--- src/rtl/timer_game_pkg.sv ---
// ============================================================================
// Module  : timer_game_pkg
// Brief   : Shared state encoding and digit/guard bounds for the timer game.
// Rev     : 1.0  initial release
// ============================================================================
`default_nettype none

package timer_game_pkg;

    typedef enum logic [2:0] {
        EDIT  = 3'd0,
        LOAD  = 3'd1,
        START = 3'd2,
        RUN   = 3'd3,
        BOOM  = 3'd4,
        SAFE  = 3'd5
    } state_e;

    localparam int MAX_TEN = 9;
    localparam int MAX_ONE = 9;
    localparam int GUARD_W = 4;

endpackage

`default_nettype wire

--- src/rtl/bcd_digit_adj.sv ---
// ============================================================================
// Module  : bcd_digit_adj
// Brief   : Combinational BCD digit step with wrap-around and force-to-zero.
// Rev     : 1.0  initial release
// ============================================================================
`default_nettype none

module bcd_digit_adj
    import timer_game_pkg::*;
#(
    parameter int MAX = MAX_ONE
) (
    input  logic [3:0] digit_i,
    input  logic       up_i,
    input  logic       down_i,
    input  logic       lockZero_i,
    output logic [3:0] digit_o
);

    always_comb begin
        digit_o = digit_i;
        if (lockZero_i) begin
            digit_o = 4'd0;
        end else if (up_i) begin
            digit_o = (digit_i >= 4'(MAX)) ? 4'd0 : digit_i + 4'd1;
        end else if (down_i) begin
            digit_o = (digit_i == 4'd0) ? 4'(MAX) : digit_i - 4'd1;
        end
    end

endmodule

`default_nettype wire

--- src/rtl/timer_setup_ctrl.sv ---
// ============================================================================
// Module  : timer_setup_ctrl
// Brief   : Digit entry, timer load/start and outcome latch for the bomb timer.
//           Optional edit blink enabled by macro TIMER_SETUP_BLINK_EN.
// Rev     : 1.0  initial release
// ============================================================================
`default_nettype none

module timer_setup_ctrl
    import timer_game_pkg::*;
#(
    parameter int DEFAULT_TEN  = 3,
    parameter int DEFAULT_ONE  = 0,
    parameter int GUARD_CYCLES = 2,
    parameter int BLINK_DIV    = 50000000
) (
    input  logic       clk,
    input  logic       rst,
    input  logic       btnUp,
    input  logic       btnDown,
    input  logic       btnSel,
    input  logic       btnArm,
    input  logic       btnAbort,
    input  logic       defuse,
    input  logic       timeOutCTRL,
    output logic [3:0] userDigitTEN,
    output logic [3:0] userDigitONE,
    output logic       timerReconfigTEN_ONE,
    output logic       enable,
    output logic       editSel,
    output logic       armed,
    output logic       exploded,
    output logic       defused,
    output logic [1:0] blinkMask
);

    localparam logic [3:0]         RST_TEN    = 4'(DEFAULT_TEN);
    localparam logic [3:0]         RST_ONE    = (DEFAULT_TEN == MAX_TEN) ? 4'd0 : 4'(DEFAULT_ONE);
    localparam logic [GUARD_W-1:0] GUARD_LOAD = GUARD_W'(GUARD_CYCLES);

    state_e             state_q, state_d;
    logic [3:0]         ten_q, ten_d;
    logic [3:0]         one_q, one_d;
    logic               sel_q, sel_d;
    logic [GUARD_W-1:0] guard_q, guard_d;
    logic               edit_up, edit_down;
    logic               ten_up, ten_down, one_up, one_down;
    logic               reconfig_q, enable_q, armed_q, exploded_q, defused_q;

    always_comb begin
        state_d   = state_q;
        sel_d     = sel_q;
        edit_up   = 1'b0;
        edit_down = 1'b0;
        case (state_q)
            EDIT: begin
                if (btnAbort) begin
                    sel_d = 1'b0;
                end else if (btnArm) begin
                    if ((ten_q != 4'd0) || (one_q != 4'd0)) begin
                        state_d = LOAD;
                    end
                end else if (btnSel) begin
                    sel_d = ~sel_q;
                end else if (btnUp) begin
                    edit_up = 1'b1;
                end else if (btnDown) begin
                    edit_down = 1'b1;
                end
            end
            LOAD, START: begin
                if (btnAbort) begin
                    state_d = EDIT;
                    sel_d   = 1'b0;
                end else begin
                    state_d = (state_q == LOAD) ? START : RUN;
                end
            end
            RUN: begin
                if (btnAbort) begin
                    state_d = EDIT;
                    sel_d   = 1'b0;
                end else if (defuse) begin
                    state_d = SAFE;
                end else if (timeOutCTRL && (guard_q == '0)) begin
                    state_d = BOOM;
                end
            end
            BOOM, SAFE: begin
                if (btnAbort) begin
                    state_d = EDIT;
                    sel_d   = 1'b0;
                end
            end
            default: begin
                state_d = EDIT;
                sel_d   = 1'b0;
            end
        endcase
    end

    // The timer's timeout is stale for a few cycles after enable rises.
    always_comb begin
        guard_d = guard_q;
        if ((state_d == RUN) && (state_q != RUN)) begin
            guard_d = GUARD_LOAD;
        end else if (guard_q != '0) begin
            guard_d = guard_q - GUARD_W'(1);
        end
    end

    assign ten_up   = edit_up   & ~sel_q;
    assign ten_down = edit_down & ~sel_q;
    assign one_up   = edit_up   &  sel_q & (ten_q != 4'(MAX_TEN));
    assign one_down = edit_down &  sel_q & (ten_q != 4'(MAX_TEN));

    bcd_digit_adj #(.MAX(MAX_TEN)) u_ten_adj (
        .digit_i    (ten_q),
        .up_i       (ten_up),
        .down_i     (ten_down),
        .lockZero_i (1'b0),
        .digit_o    (ten_d)
    );

    // Forcing ones to zero whenever tens is 9 keeps 91-99 unreachable.
    bcd_digit_adj #(.MAX(MAX_ONE)) u_one_adj (
        .digit_i    (one_q),
        .up_i       (one_up),
        .down_i     (one_down),
        .lockZero_i (ten_d == 4'(MAX_TEN)),
        .digit_o    (one_d)
    );

    always_ff @(posedge clk) begin
        if (rst) begin
            state_q    <= EDIT;
            ten_q      <= RST_TEN;
            one_q      <= RST_ONE;
            sel_q      <= 1'b0;
            guard_q    <= '0;
            reconfig_q <= 1'b0;
            enable_q   <= 1'b0;
            armed_q    <= 1'b0;
            exploded_q <= 1'b0;
            defused_q  <= 1'b0;
        end else begin
            state_q    <= state_d;
            ten_q      <= ten_d;
            one_q      <= one_d;
            sel_q      <= sel_d;
            guard_q    <= guard_d;
            reconfig_q <= (state_d == LOAD);
            enable_q   <= (state_d == START) || (state_d == RUN);
            armed_q    <= (state_d == RUN);
            exploded_q <= (state_d == BOOM);
            defused_q  <= (state_d == SAFE);
        end
    end

    assign userDigitTEN         = ten_q;
    assign userDigitONE         = one_q;
    assign editSel              = sel_q;
    assign timerReconfigTEN_ONE = reconfig_q;
    assign enable               = enable_q;
    assign armed                = armed_q;
    assign exploded             = exploded_q;
    assign defused              = defused_q;

`ifdef TIMER_SETUP_BLINK_EN
    localparam int BLINK_W = $clog2(BLINK_DIV + 1);

    logic [BLINK_W-1:0] blink_cnt_q, blink_cnt_d;
    logic               phase_q, phase_d;
    logic [1:0]         blink_q;

    // Restart the phase on edits so the changed digit shows at once.
    always_comb begin
        blink_cnt_d = blink_cnt_q + BLINK_W'(1);
        phase_d     = phase_q;
        if (btnUp || btnDown) begin
            blink_cnt_d = '0;
            phase_d     = 1'b0;
        end else if (blink_cnt_q == BLINK_W'(BLINK_DIV - 1)) begin
            blink_cnt_d = '0;
            phase_d     = ~phase_q;
        end
    end

    always_ff @(posedge clk) begin
        if (rst) begin
            blink_cnt_q <= '0;
            phase_q     <= 1'b0;
            blink_q     <= 2'b00;
        end else begin
            blink_cnt_q <= blink_cnt_d;
            phase_q     <= phase_d;
            blink_q     <= (state_d != EDIT) ? 2'b00 :
                           (sel_d ? {1'b0, phase_d} : {phase_d, 1'b0});
        end
    end

    assign blinkMask = blink_q;
`else
    assign blinkMask = {2{BLINK_DIV < 0}};
`endif

endmodule

`default_nettype wire

--- config.mk ---
export PLATFORM = asap7
export DESIGN_NAME = timer_setup_ctrl
export DESIGN_NICKNAME = d
export VERILOG_FILES = /design/src/rtl/timer_game_pkg.sv /design/src/rtl/bcd_digit_adj.sv /design/src/rtl/timer_setup_ctrl.sv
export SDC_FILE = /design/constraint.sdc
export NUM_CORES = 1
export LEC_CHECK = 0
export ABC_CLOCK_PERIOD_IN_PS = 503
export BUFFER_PORTS_ARGS = -buffer_cell BUFx4_ASAP7_75t_R
export CORE_MARGIN = 0.5
export CORE_UTILIZATION = 57
export CORNER = WC
export DETAILED_ROUTE_END_ITERATION = 8
export PLACE_DENSITY = 0.93
export SETUP_SLACK_MARGIN = 15.0
export SYNTH_ARGS = -nofsm -noshare
export SYNTH_HDL_FRONTEND = slang
export SYNTH_SLANG_ARGS = --single-unit
export TNS_END_PERCENT = 10
--- constraint.sdc ---
# times in ps, capacitances in fF
create_clock -name clk -period 503 [get_ports clk]
set_input_delay 50.3 -clock clk [delete_from_list [all_inputs] [get_ports clk]]
set_output_delay 50.3 -clock clk [all_outputs]
set_load 1 [all_outputs]
# [Yosys cells after proc, flatten, opt, wreduce, memory -nomap -nowiden]
# Cells that the tools add are included.
[op_classes] n_addsub=5 n_lt_le_gt_ge=2 n_eq_ne=16 n_mux=36 bitwise_logic=7 reduce_logical=19
[op_table] op="4-bit two-way mux" n=8
[op_table] op="3-bit two-way mux" n=7
[op_table] op="1-bit two-way mux" n=16
[op_table] op="3-bit by 2-bit equality test with 1-bit output, second input constant" n=4
[op_table] op="3-bit equality test, second input constant" n=4
[op_table] op="4-bit zero test" n=3
[op_table] op="3-bit one-hot mux with 4 select lines" n=1
[op_table] op="4-bit nonzero test" n=3
[op_table] op="4-bit by 1-bit subtractor with 4-bit output, second input constant" n=3
[op_table] op="4-bit by 1-bit adder with 4-bit output, second input constant" n=2
[op_table] op="4-bit greater-or-equal comparator, second input constant" n=2
[op_table] op="2-bit OR reduction" n=4
[op_table] op="1-bit bitwise AND" n=6
[op_table] op="3-bit by 1-bit equality test with 1-bit output, second input constant" n=2
[op_table] op="2-bit two-way mux" n=3
[op_table] op="3-bit != test, second input constant" n=2
[op_table] op="5-bit OR reduction" n=1
[op_table] op="4-bit equality test, second input constant" n=1
[op_table] op="4-bit != test, second input constant" n=1
[op_table] op="2-bit nonzero test" n=2
[op_table] op="3-bit zero test" n=1
[op_table] op="3-bit by 2-bit != test with 1-bit output, second input constant" n=1
[op_table] op="3-bit AND reduction" n=1
[op_table] op="1-bit logical AND" n=2
[op_table] op="other kinds (4)" n=5
[totals] register_bits=21 in_bits=9 out_inout_bits=16

# [Logic depth before layout (Yosys ltp)]
# Gate-level depths: netlist (run 1).
[depth] word_depth=11 depth_mapped=8 ltp_nobuf=6

# [Cells and area by module]
# From an unflattened synthesis (run 1), not the netlist that was laid out.
[unflattened] hier_cells=181 area_unflattened_um2=21.141
[by_module_without_submodules] module="timer_setup_ctrl" instances=1 cells_per_inst=109 area_per_inst_um2=13.734 seq_area_each_um2=5.832
[by_module_without_submodules] module="bcd_digit_adj" instances=2 cells_per_inst=36 area_per_inst_um2=3.703 seq_area_each_um2=0.000

# [Worst setup path after synthesis (run 1)]
# Ideal clock, no wire load.
[synth_timing] kind="register to register" startpoint="reg, netlist name enable" endpoint="reg one_q[0], in the netlist userDigitONE[0]" setup_time_ps=26.9 arrival_time_ps=438.6 slack_ps=37.5 stages_incl_launch_ff=8 n_path_buf=1 synth_period_minus_slack_ps=465.5 path_cell_list="DFFHQNx1 AND2x2 AND3x1 AND5x2 OA211x2 OA211x2 OA211x2 BUFx6f"
[synth_rtl] item="end signal, assigned" line_no="timer_setup_ctrl.sv:149" source="one_q <= one_d;"
[synth_rtl] item="end, declared" line_no="timer_setup_ctrl.sv:43" source="logic [3:0] one_q, one_d;"

# [Worst setup path after layout (run 1)]
[layout_timing] startpoint="reg state_q[0]" endpoint="reg one_q[2], in the netlist userDigitONE[2]"
[layout_between] elab_chain_len=7 word_cells_on_any_way=15
[layout_rtl] item="start, declared" line_no="timer_setup_ctrl.sv:41" source="state_e state_q, state_d;"
[layout_rtl] item="start signal, assigned" line_no="timer_setup_ctrl.sv:147" source="state_q <= state_d;"
[layout_rtl] item="3-bit zero test *" line_no="timer_setup_ctrl.sv:55" source="case (state_q)"
[layout_rtl] item="1-bit two-way mux" line_no="timer_setup_ctrl.sv:55"
[layout_rtl] item="1-bit bitwise AND" line_no="timer_setup_ctrl.sv:113" source="assign ten_down = edit_down & ~sel_q;"
[layout_rtl] item="4-bit two-way mux" line_no="bcd_digit_adj.sv:26" source="end else if (down_i) begin"
[layout_rtl] item="4-bit two-way mux" line_no="bcd_digit_adj.sv:24" source="end else if (up_i) begin"
[layout_rtl] item="4-bit equality test" line_no="timer_setup_ctrl.sv:130" source=".lockZero_i (ten_d == 4'(MAX_TEN)),"
[layout_rtl] item="2-bit OR reduction (no source line)"
# Mark *: on every way between the ends. The rest lies on a longest branch, timed or not.
# A chain may end at the register's enable or synchronous reset.

==> run_results.csv, run 1 <==
group,metric,value,unit
outcome,status,"finished clean",
timing,slew_headroom,63.5,%
critical_path,r2r-end,"userDigitONE[2]$_SDFFE_PP0P_",
critical_path,cp-end-kind,"flip-flop",
clocking,cts_tree,"built",
synth,async_reset_ff_share,0,%
floorplanning,num_io_pins,25,
timing,layout_setup_ws,31.1,ps
critical_path,critPathArrivalTime,543,ps
place,place.gp.congestion,0.490,
critical_path,cp_data_required_time,574,ps
global_route,grt_pass1_vias,1527,
finish,n_antenna_cell,0,
routing,drc,0,
critical_path,crit_chain,"NAND2x2 -> OR3x1 -> OR5x1 -> OA211x2 -> OR3x1 -> OA21x2",
critical_path,path_class,"reg -> reg",
synth,synth_top_area_share,28.2,%
routing,drt_iter0_drc,52,
global_route,grt_pass1_wl,643,um
global_route,grt_max_degree,13,
timing,setup_viol,0,
critical_path,cp-start-kind,"flip-flop",
power_and_ir_drop,p_leak,332,nW
worst_hold_path,hold_class,"in -> reg",
critical_path,worst_path_largest_cell_delay,121,ps
synth,synth_top_cell_by_area,"DFFHQNx1",
critical_path,reg2reg_depth,6,
timing,slew_violations,0,
clocking,cts_resized,0,
clocking,worstSkewPairLatency,67,ps
clocking,cts_setup_buffers,0,
clocking,clkSinkCount,20,
timing,fin_crit,472,ps
critical_path,slowest_stage,"DFFHQNx1",
synth,synth.avg_cell_area,0.117,sq um
place,dpl.hpwl,288,um
timing,clock_skew,6.09,ps
clocking,path_clk_slew,47,ps
timing,finalSetupTns,0,ps
routing,routed_via_density,6.53,
run,drv_cap,0,
synth,yosysMostFrequentCell,"INVx1",
timing,hold_viol,0,
synth,yosysWarnings,1,
clocking,cts.path.max_buffers,2,
routing,wl,359,um
synth,synth_flop_cell,"DFFHQNx1",
synth,synthTopCellsByArea,"DFFHQNx1, AND3x1, OR3x1",
critical_path,crit_top_cell,"OR3x1",
critical_path,r2r_start,"state_q[0]$_SDFF_PP0_",
synth,ys_types,35,
worst_hold_path,hold_path_end,"timerReconfigTEN_ONE$_SDFF_PP0_",
critical_path,worstPathMaxFanout,9,
routing,wl_per_cell,1.51,um
timing,rsz0062_at_grt,"false",
worst_hold_path,hold_start,"rst",
place,portBuffers,22,
routing,ant_nets,0,
power_and_ir_drop,power.density,3790,nW/um^2
clocking,htree_levels,1,
floorplanning,fp.dieW,7.02,um
clocking,ctsRootBufferMaster,"BUFx2",
timing,max_freq,2.12,GHz
place,pre_cts_ws,25.9,ps
synth,syn-instance-count,177,
floorplanning,std_cell_rows,22,
synth,ys_seq_area_share,28.2,%
synth,syn_area,20.7,sq um
finish,syn2layout_area_growth,14.2,%
finish,drive_gt1_share,38.7,%
finish,fill_cells,188,
power_and_ir_drop,vdd_drop_max,1120,uV
floorplanning,initial_core_util,58.6,%
floorplanning,dieHeight,7.02,um
timing,worst_pin_slew,117,ps
critical_path,r2r_slack,31,ps
timing,min_period_over_period,93.8,%
finish,final_nets,205,
clocking,cts_hold_buf,0,
clocking,cts_buffers,3,
global_route,overflow,0,
global_route,grt_use_total,9.94,%
worst_hold_path,hold_depth,2,
synth,ys_ff_latch,20,
routing,dr.pass1.iters,3,
routing,via_count,1553,
floorplanning,core_area,35.3,sq um
floorplanning,dieArea,49.3,sq um
synth,synth_commonest_cells,"INVx1, DFFHQNx1, AND3x1, OR3x1, AND2x2",
## cells in the final DEF, fill, tap and decap left out, drive strengths merged, types with 7 or more instances in the layout
| cell type | count |
|---|---|
| OR3 | 12 |
| OA21 | 10 |
| OA211 | 7 |
| BUF | 29 |
| INV | 25 |
| NAND2 | 10 |
| DFFHQN | 20 |
| AND3 | 12 |
| AND4 | 10 |
| AND2 | 11 |
| NOR2 | 7 |
| AOI21 | 8 |
## critical path: cells and delay by family (launching register included)
kind,cells,cell delay (ps)
AO/OA/AOI/OAI,2,115
flip-flops,1,121
AND/OR/NAND/NOR,4,239
## report_power, final
| group | internal, W | leakage [nW] | switching [W] |
|---|---|---|---|
| clock network | 0.00000484 | 2.83 | 0.0000101 |
| registers | 0.0000424 | 53.7 | 0.00000428 |
| logic | 0.0000147 | 276 | 0.0000127 |
| total | 0.0000620 | 332 | 0.0000271 |
## worst max-delay path by stage
stage | startpoint | to | slack, ps | cells after the start
3_5_place_dp | enable$_SDFF_PP0_ | userDigitONE[2]$_SDFFE_PP0P_ | 26 | 6
6_report | state_q[0]$_SDFF_PP0_ | userDigitONE[2]$_SDFFE_PP0P_ | 31 | 6
3_3_place_gp | enable$_SDFF_PP0_ | userDigitONE[2]$_SDFFE_PP0P_ | 38 | 6
2_1_floorplan | enable$_SDFF_PP0_ | userDigitONE[0]$_SDFFE_PP0P_ | 38 | 7
4_1_cts | enable$_SDFF_PP0_ | userDigitONE[2]$_SDFFE_PP0P_ | 23 | 6
5_1_grt | state_q[0]$_SDFF_PP0_ | userDigitONE[2]$_SDFFE_PP0P_ | 18 | 6
## layer usage
metal  track usage [%]  wire [um]  vias up  share of wire, %
M5                2.99         10        0               2.8
M1                   -          -      651                 -
M4                2.73         23       19               6.4
M7                   0          0        -                 0
M2                20.9        135      816                38
M3                21.5        189       67                53
M6                   0          0        0                 0
## sequential cells by signal (all words and copies together), names as in the netlist
register              cells
userDigitTEN              4
defused                   1
editSel                   1
armed                     1
guard_q                   4
state_q                   2
userDigitONE              4
exploded                  1
timerReconfigTEN_ONE      1
enable                    1
## per-stage QoR
step	hold slack (ps)	area [sq um]	power, W	std cells	util (%)
final	12.6	23.6	0.0000894	238	66.9
after global routing	7.44	23.6	0.0000924	238	66.9
after CTS	10.2	23.6	0.0000897	238	66.9
after detailed placement	91.0	23.4	0.0000757	235	66.2
after global placement	90.0	23.4	0.0000745	235	66.2
after floorplan	75.2	20.7	0.0000713	178	-
## kinds of logic (layout without fill, tap and decap cells)
| logic type | Yosys count | count (layout) | synth area share [%] |
|---|---|---|---|
| flip-flops | 20 | 20 | 28.2 |
| buffers and inverters | 38 | 54 | 11.1 |
| other | 1 | 2 | 0.212 |
| XOR/XNOR | 3 | 3 | 2.33 |
| AND/OR/NAND/NOR | 75 | 75 | 35.9 |
| AO/OA/AOI/OAI | 40 | 40 | 22.2 |
## final cells by class
class	instances	area, sq um	share of cell area [%]
multi-input cells	118	12.5	52.9
clock buffers	3	0.219	0.926
well taps	44	1.28	5.44
tie cells	2	0.0875	0.371
repair buffers	26	2.54	10.7
inverters	25	1.14	4.82
flip-flops and latches	20	5.85	24.8
No activity file was read; power rests on OpenSTA's default activity.
==> run 2: changes to the inputs <==
PLACE_DENSITY = default   (was 0.93)
PLACE_DENSITY_LB_ADDON = 0.25   (was default)
==> run 2 against run 1 <==
Count of clock-buffer cells in the layout unchanged. Cell area rose by 0.25%. Via count up 0.97%. Critical path type unchanged. Highest routed layer unchanged. Sequential power about the same. Routed wire length shrank 2.8%. Global-route usage shrank 0.57 points.
==> run_results.csv, run 2 (synthesized netlist as in run 1, its figures left out) <==
group,metric,value,unit
routing,wl,349,um
critical_path,r2r_start,"state_q[0]$_SDFF_PP0_",
floorplanning,initial_core_util,58.6,%
clocking,ctsRootBufferMaster,"BUFx2",
critical_path,worstPathMaxFanout,9,
place,portBuffers,22,
worst_hold_path,hold_depth,2,
finish,syn2layout_area_growth,14.5,%
finish,layout_common_cells,"INVx1, BUFx4, DFFHQNx1",
worst_hold_path,hold_start,"rst",
routing,m2_length,131,um
routing,routed_via_density,6.56,
global_route,grt_max_degree,13,
timing,clock_skew,5.49,ps
routing,via_count,1568,
routing,ant_nets,0,
global_route,overflow,0,
timing,max_freq,2.11,GHz
timing,finalSetupTns,0,ps
global_route,grt_use_total,9.37,%
clocking,cts_buffers,3,
critical_path,critPathArrivalTime,546,ps
timing,slew_violations,0,
finish,final_nets,206,
run,drv_cap,0,
floorplanning,dieArea,49.3,sq um
power_and_ir_drop,vdd_drop_max,1180,uV
critical_path,slowest_stage,"DFFHQNx1",
floorplanning,std_cell_rows,22,
worst_hold_path,hold_path_end,"timerReconfigTEN_ONE$_SDFF_PP0_",
critical_path,cp_data_required_time,575,ps
critical_path,crit_start,"state_q[0]$_SDFF_PP0_",
finish,drive_gt1_share,38.5,%
critical_path,worst_path_largest_cell_delay,122,ps
global_route,grt_pass1_vias,1494,
power_and_ir_drop,power.density,3780,nW/um^2
floorplanning,dieHeight,7.02,um
critical_path,crit_chain,"NAND2x2 -> OR3x1 -> OR5x1 -> OA211x2 -> OR3x1 -> OA21x2",
timing,rsz0062_at_grt,"false",
clocking,htree_levels,1,
clocking,cts.path.max_buffers,2,
clocking,path_clk_slew,49,ps
critical_path,reg2reg_depth,6,
critical_path,r2r_slack,29,ps
critical_path,r2r-end,"userDigitONE[2]$_SDFFE_PP0P_",
place,dpl.hpwl,277,um
clocking,worstSkewPairLatency,67,ps
clocking,clkSinkCount,20,
timing,timing.hold.ws,10.7,ps
finish,n_antenna_cell,0,
finish,final_common_cell,"INVx1",
timing,setup_viol,0,
timing,min_period_over_period,94.2,%
place,place.gp.congestion,0.488,
clocking,cts_hold_buf,0,
power_and_ir_drop,p_leak,333,nW
timing,worst_pin_slew,114,ps
floorplanning,fp.dieW,7.02,um
routing,drc,0,
critical_path,cp-end-kind,"flip-flop",
clocking,cts_setup_buffers,0,
critical_path,crit_family,"simple AND/OR/NAND/NOR gates",
routing,wl_per_cell,1.46,um
floorplanning,num_io_pins,25,
critical_path,crit_cells,6,
routing,dr.pass1.iters,4,
critical_path,path_class,"reg -> reg",
critical_path,crit_top_cell,"OR3x1",
critical_path,cp_num_buf_inv,0,
worst_hold_path,hold_class,"in -> reg",
outcome,status,"finished clean",
clocking,cts_resized,0,
global_route,grt_pass1_wl,604,um
timing,fin_crit,474,ps
critical_path,cp-start-kind,"flip-flop",
clocking,cts_tree,"built",
routing,drt_iter0_drc,70,
timing,slew_headroom,64.5,%
floorplanning,core_area,35.3,sq um
timing,hold_viol,0,
routing,wl_m4,23,um
routing,wl_m3,182,um
==> run 2: cell types whose count changed in the layout (fill, tap and decap cells not counted), sizes merged <==
cell	delta
BUF	+1
==> run 2: per-layer routing <==
metal | vias up | share of wire [%] | global-route usage [%]
M4 | 19 | 6.6 | 2.13
M1 | 653 | - | -
M5 | 0 | 3.4 | 2.99
M6 | 0 | 0 | 0
M3 | 82 | 52 | 20.3
M7 | - | 0 | 0
M2 | 814 | 38 | 20.0
==> run 2: report_power, final <==
group	total [W]	leakage, nW	internal (W)	switching [W]
clock	0.0000153	2.83	0.00000484	0.0000105
sequential	0.0000465	53.3	0.0000424	0.00000403
combinational	0.0000277	277	0.0000147	0.0000127
total	0.0000895	333	0.0000620	0.0000272
==> run 2: worst max path at each step <==
stage	slack [ps]	to
3_3_place_gp	44	userDigitONE[2]$_SDFFE_PP0P_
5_1_grt	20	userDigitONE[2]$_SDFFE_PP0P_
6_report	29	userDigitONE[2]$_SDFFE_PP0P_
3_5_place_dp	33	userDigitONE[2]$_SDFFE_PP0P_
2_1_floorplan	38	userDigitONE[0]$_SDFFE_PP0P_
4_1_cts	31	userDigitONE[2]$_SDFFE_PP0P_
==> run 2: through the flow <==
step	cells	total power [W]	util [%]	setup slack [ps]	area, sq um
after floorplan	178	0.0000713	-	37.5	20.7
after global placement	236	0.0000747	66.4	43.8	23.4
after detailed placement	236	0.0000756	66.4	33.5	23.4
after CTS	239	0.0000898	67.1	31.5	23.7
after global routing	239	0.0000922	67.1	19.6	23.7
final	239	0.0000895	67.1	29.3	23.7
==> run 2: cell type report <==
type / instances / area (sq um)
timing repair buffer: 27 / 2.61
inverter: 25 / 1.14
tie: 2 / 0.0875
fill: 194 / 11.6
sequential: 20 / 5.83
multi-input combinational: 118 / 12.5
clock buffer: 3 / 0.219
tap: 44 / 1.28
==> run 3: changes to the inputs <==
REMOVE_ABC_BUFFERS = 1   (was default)
==> run 3 against run 2 <==
Cell area stayed put. Combinational power hardly changed. First-iteration DRC count decreased by 27%. Die area is the same. Count of clock-buffer cells in the layout is the same. Routed wire length did not move. Flip-flop and latch count is the same. Non-clock buffer count unchanged. Core utilization unchanged. Hold slack lost 2.6 ps. Global-route usage down 0.12 points. Register-to-register slack barely moved. Critical path type unchanged.
==> run_results.csv, run 3 (synthesized netlist as in run 1, its figures left out) <==
group,metric,value,unit
outcome,status,"finished clean",
critical_path,cp-start-kind,"flip-flop",
timing,hold_viol,0,
finish,drive_gt1_share,38.5,%
clocking,cts.path.max_buffers,2,
critical_path,r2r_start,"state_q[0]$_SDFF_PP0_",
critical_path,worstPathMaxFanout,9,
routing,drt_iter0_drc,51,
clocking,clkSinkCount,20,
routing,routed_via_density,6.60,
timing,finalSetupTns,0,ps
timing,rsz0062_at_grt,"false",
finish,fill_cells,183,
critical_path,cp-end-kind,"flip-flop",
timing,setup_viol,0,
timing,layout_setup_ws,30.2,ps
global_route,grt_max_degree,13,
place,place.gp.congestion,0.501,
place,dpl.hpwl,277,um
floorplanning,dieHeight,7.02,um
finish,final_common_cell,"INVx1",
global_route,grt_pass1_wl,601,um
critical_path,path_class,"reg -> reg",
clocking,ctsRootBufferMaster,"BUFx2",
clocking,cts_hold_buf,0,
worst_hold_path,hold_start,"rst",
run,drv_cap,0,
power_and_ir_drop,vdd_drop_max,1370,uV
critical_path,crit_start,"state_q[0]$_SDFF_PP0_",
worst_hold_path,hold_class,"in -> reg",
critical_path,crit_family,"simple AND/OR/NAND/NOR gates",
power_and_ir_drop,p_leak,333,nW
clocking,cts_resized,0,
finish,final_cell_count_no_fill,239,
critical_path,cp_num_buf_inv,0,
critical_path,crit_chain,"NAND2x2 -> OR3x1 -> OR5x1 -> OR4x2 -> AOI21x1 -> OA21x2",
finish,layout_common_cells,"INVx1, BUFx4, DFFHQNx1",
routing,drc,0,
clocking,htree_levels,1,
global_route,overflow,0,
critical_path,worst_path_largest_cell_delay,122,ps
floorplanning,initial_core_util,58.6,%
timing,min_period_over_period,94.0,%
critical_path,slowest_stage,"DFFHQNx1",
clocking,cts_setup_buffers,0,
routing,dr.pass1.iters,2,
global_route,grt_use_total,9.25,%
routing,wl,349,um
clocking,cts_tree,"built",
power_and_ir_drop,power.density,3800,nW/um^2
clocking,worstSkewPairLatency,68,ps
timing,max_freq,2.12,GHz
place,pre_cts_ws,35.3,ps
clocking,path_clk_slew,53,ps
timing,clock_skew,6.09,ps
routing,ant_nets,0,
floorplanning,num_io_pins,25,
timing,slew_headroom,64.5,%
global_route,grt_pass1_vias,1455,
floorplanning,core_area,35.3,sq um
place,portBuffers,22,
routing,via_count,1578,
routing,wl_per_cell,1.46,um
timing,slew_violations,0,
timing,worst_pin_slew,114,ps
finish,syn2layout_area_growth,14.5,%
finish,final_nets,206,
place,dpl.cell_count,236,
timing,fin_crit,473,ps
critical_path,critPathArrivalTime,522,ps
finish,seq_area,5.83,sq um
finish,multiInputGateArea,12.5,sq um
finish,n_antenna_cell,0,
critical_path,cp_data_required_time,552,ps
clocking,cts_buffers,3,
floorplanning,dieArea,49.3,sq um
floorplanning,fp.dieW,7.02,um
floorplanning,std_cell_rows,22,
power_and_ir_drop,p_total,0.0000900,W
==> run 3: worst reg2reg max path: stages (launching register included) <==
cell and delay, ps:
DFFHQNx1 122, NAND2x2 26, OR3x1 62, OR5x1 109, OR4x2 80, AOI21x1 19, OA21x2 36
==> run 3: report_power, final <==
group          internal, W  switching [W]  total [W]
Sequential       0.0000424     0.00000400  0.0000464
Clock           0.00000485      0.0000109  0.0000157
Combinational    0.0000148      0.0000128  0.0000278
==> run 3: worst paths after layout <==
check                                                        to  slack, ps  cells after the start
worst max-delay path               userDigitONE[3]$_SDFFE_PP0P_         30                      6
worst max register to register     userDigitONE[3]$_SDFFE_PP0P_         30                      6
worst min register to register          guard_q[3]$_SDFFE_PP0P_         89                      2
worst min-delay path            timerReconfigTEN_ONE$_SDFF_PP0_          8                      2
==> run 3: metrics by stage <==
step / hold slack (ps) / utilization [%] / cell area, sq um
final: 8.12 / 67.1 / 23.7
after global routing: 6.76 / 67.1 / 23.7
after CTS: 8.26 / 67.1 / 23.7
after detailed placement: 88.8 / 66.4 / 23.4
after global placement: 88.7 / 66.4 / 23.4
after floorplan: 45.6 / - / 19.6
==> run 3: cell type report <==
class                      count  share of cell area [%]
clock buffer                   3                   0.924
tie                            2                   0.370
timing repair buffer          27                    11.0
tap                           44                    5.42
inverter                      25                    4.81
sequential                    20                    24.6
multi-input combinational    118                    52.8
==> run 3: layer usage <==
layer | GRT usage, % | wire length (um) | share of wire, % | vias up
M4 | 2.05 | 22 | 6.3 | 16
M5 | 2.45 | 10 | 2.9 | 0
M1 | - | - | - | 653
M3 | 19.5 | 184 | 53 | 83
M6 | 0 | 0 | 0 | 0
M7 | 0 | 0 | 0 | -
M2 | 20.8 | 131 | 38 | 826
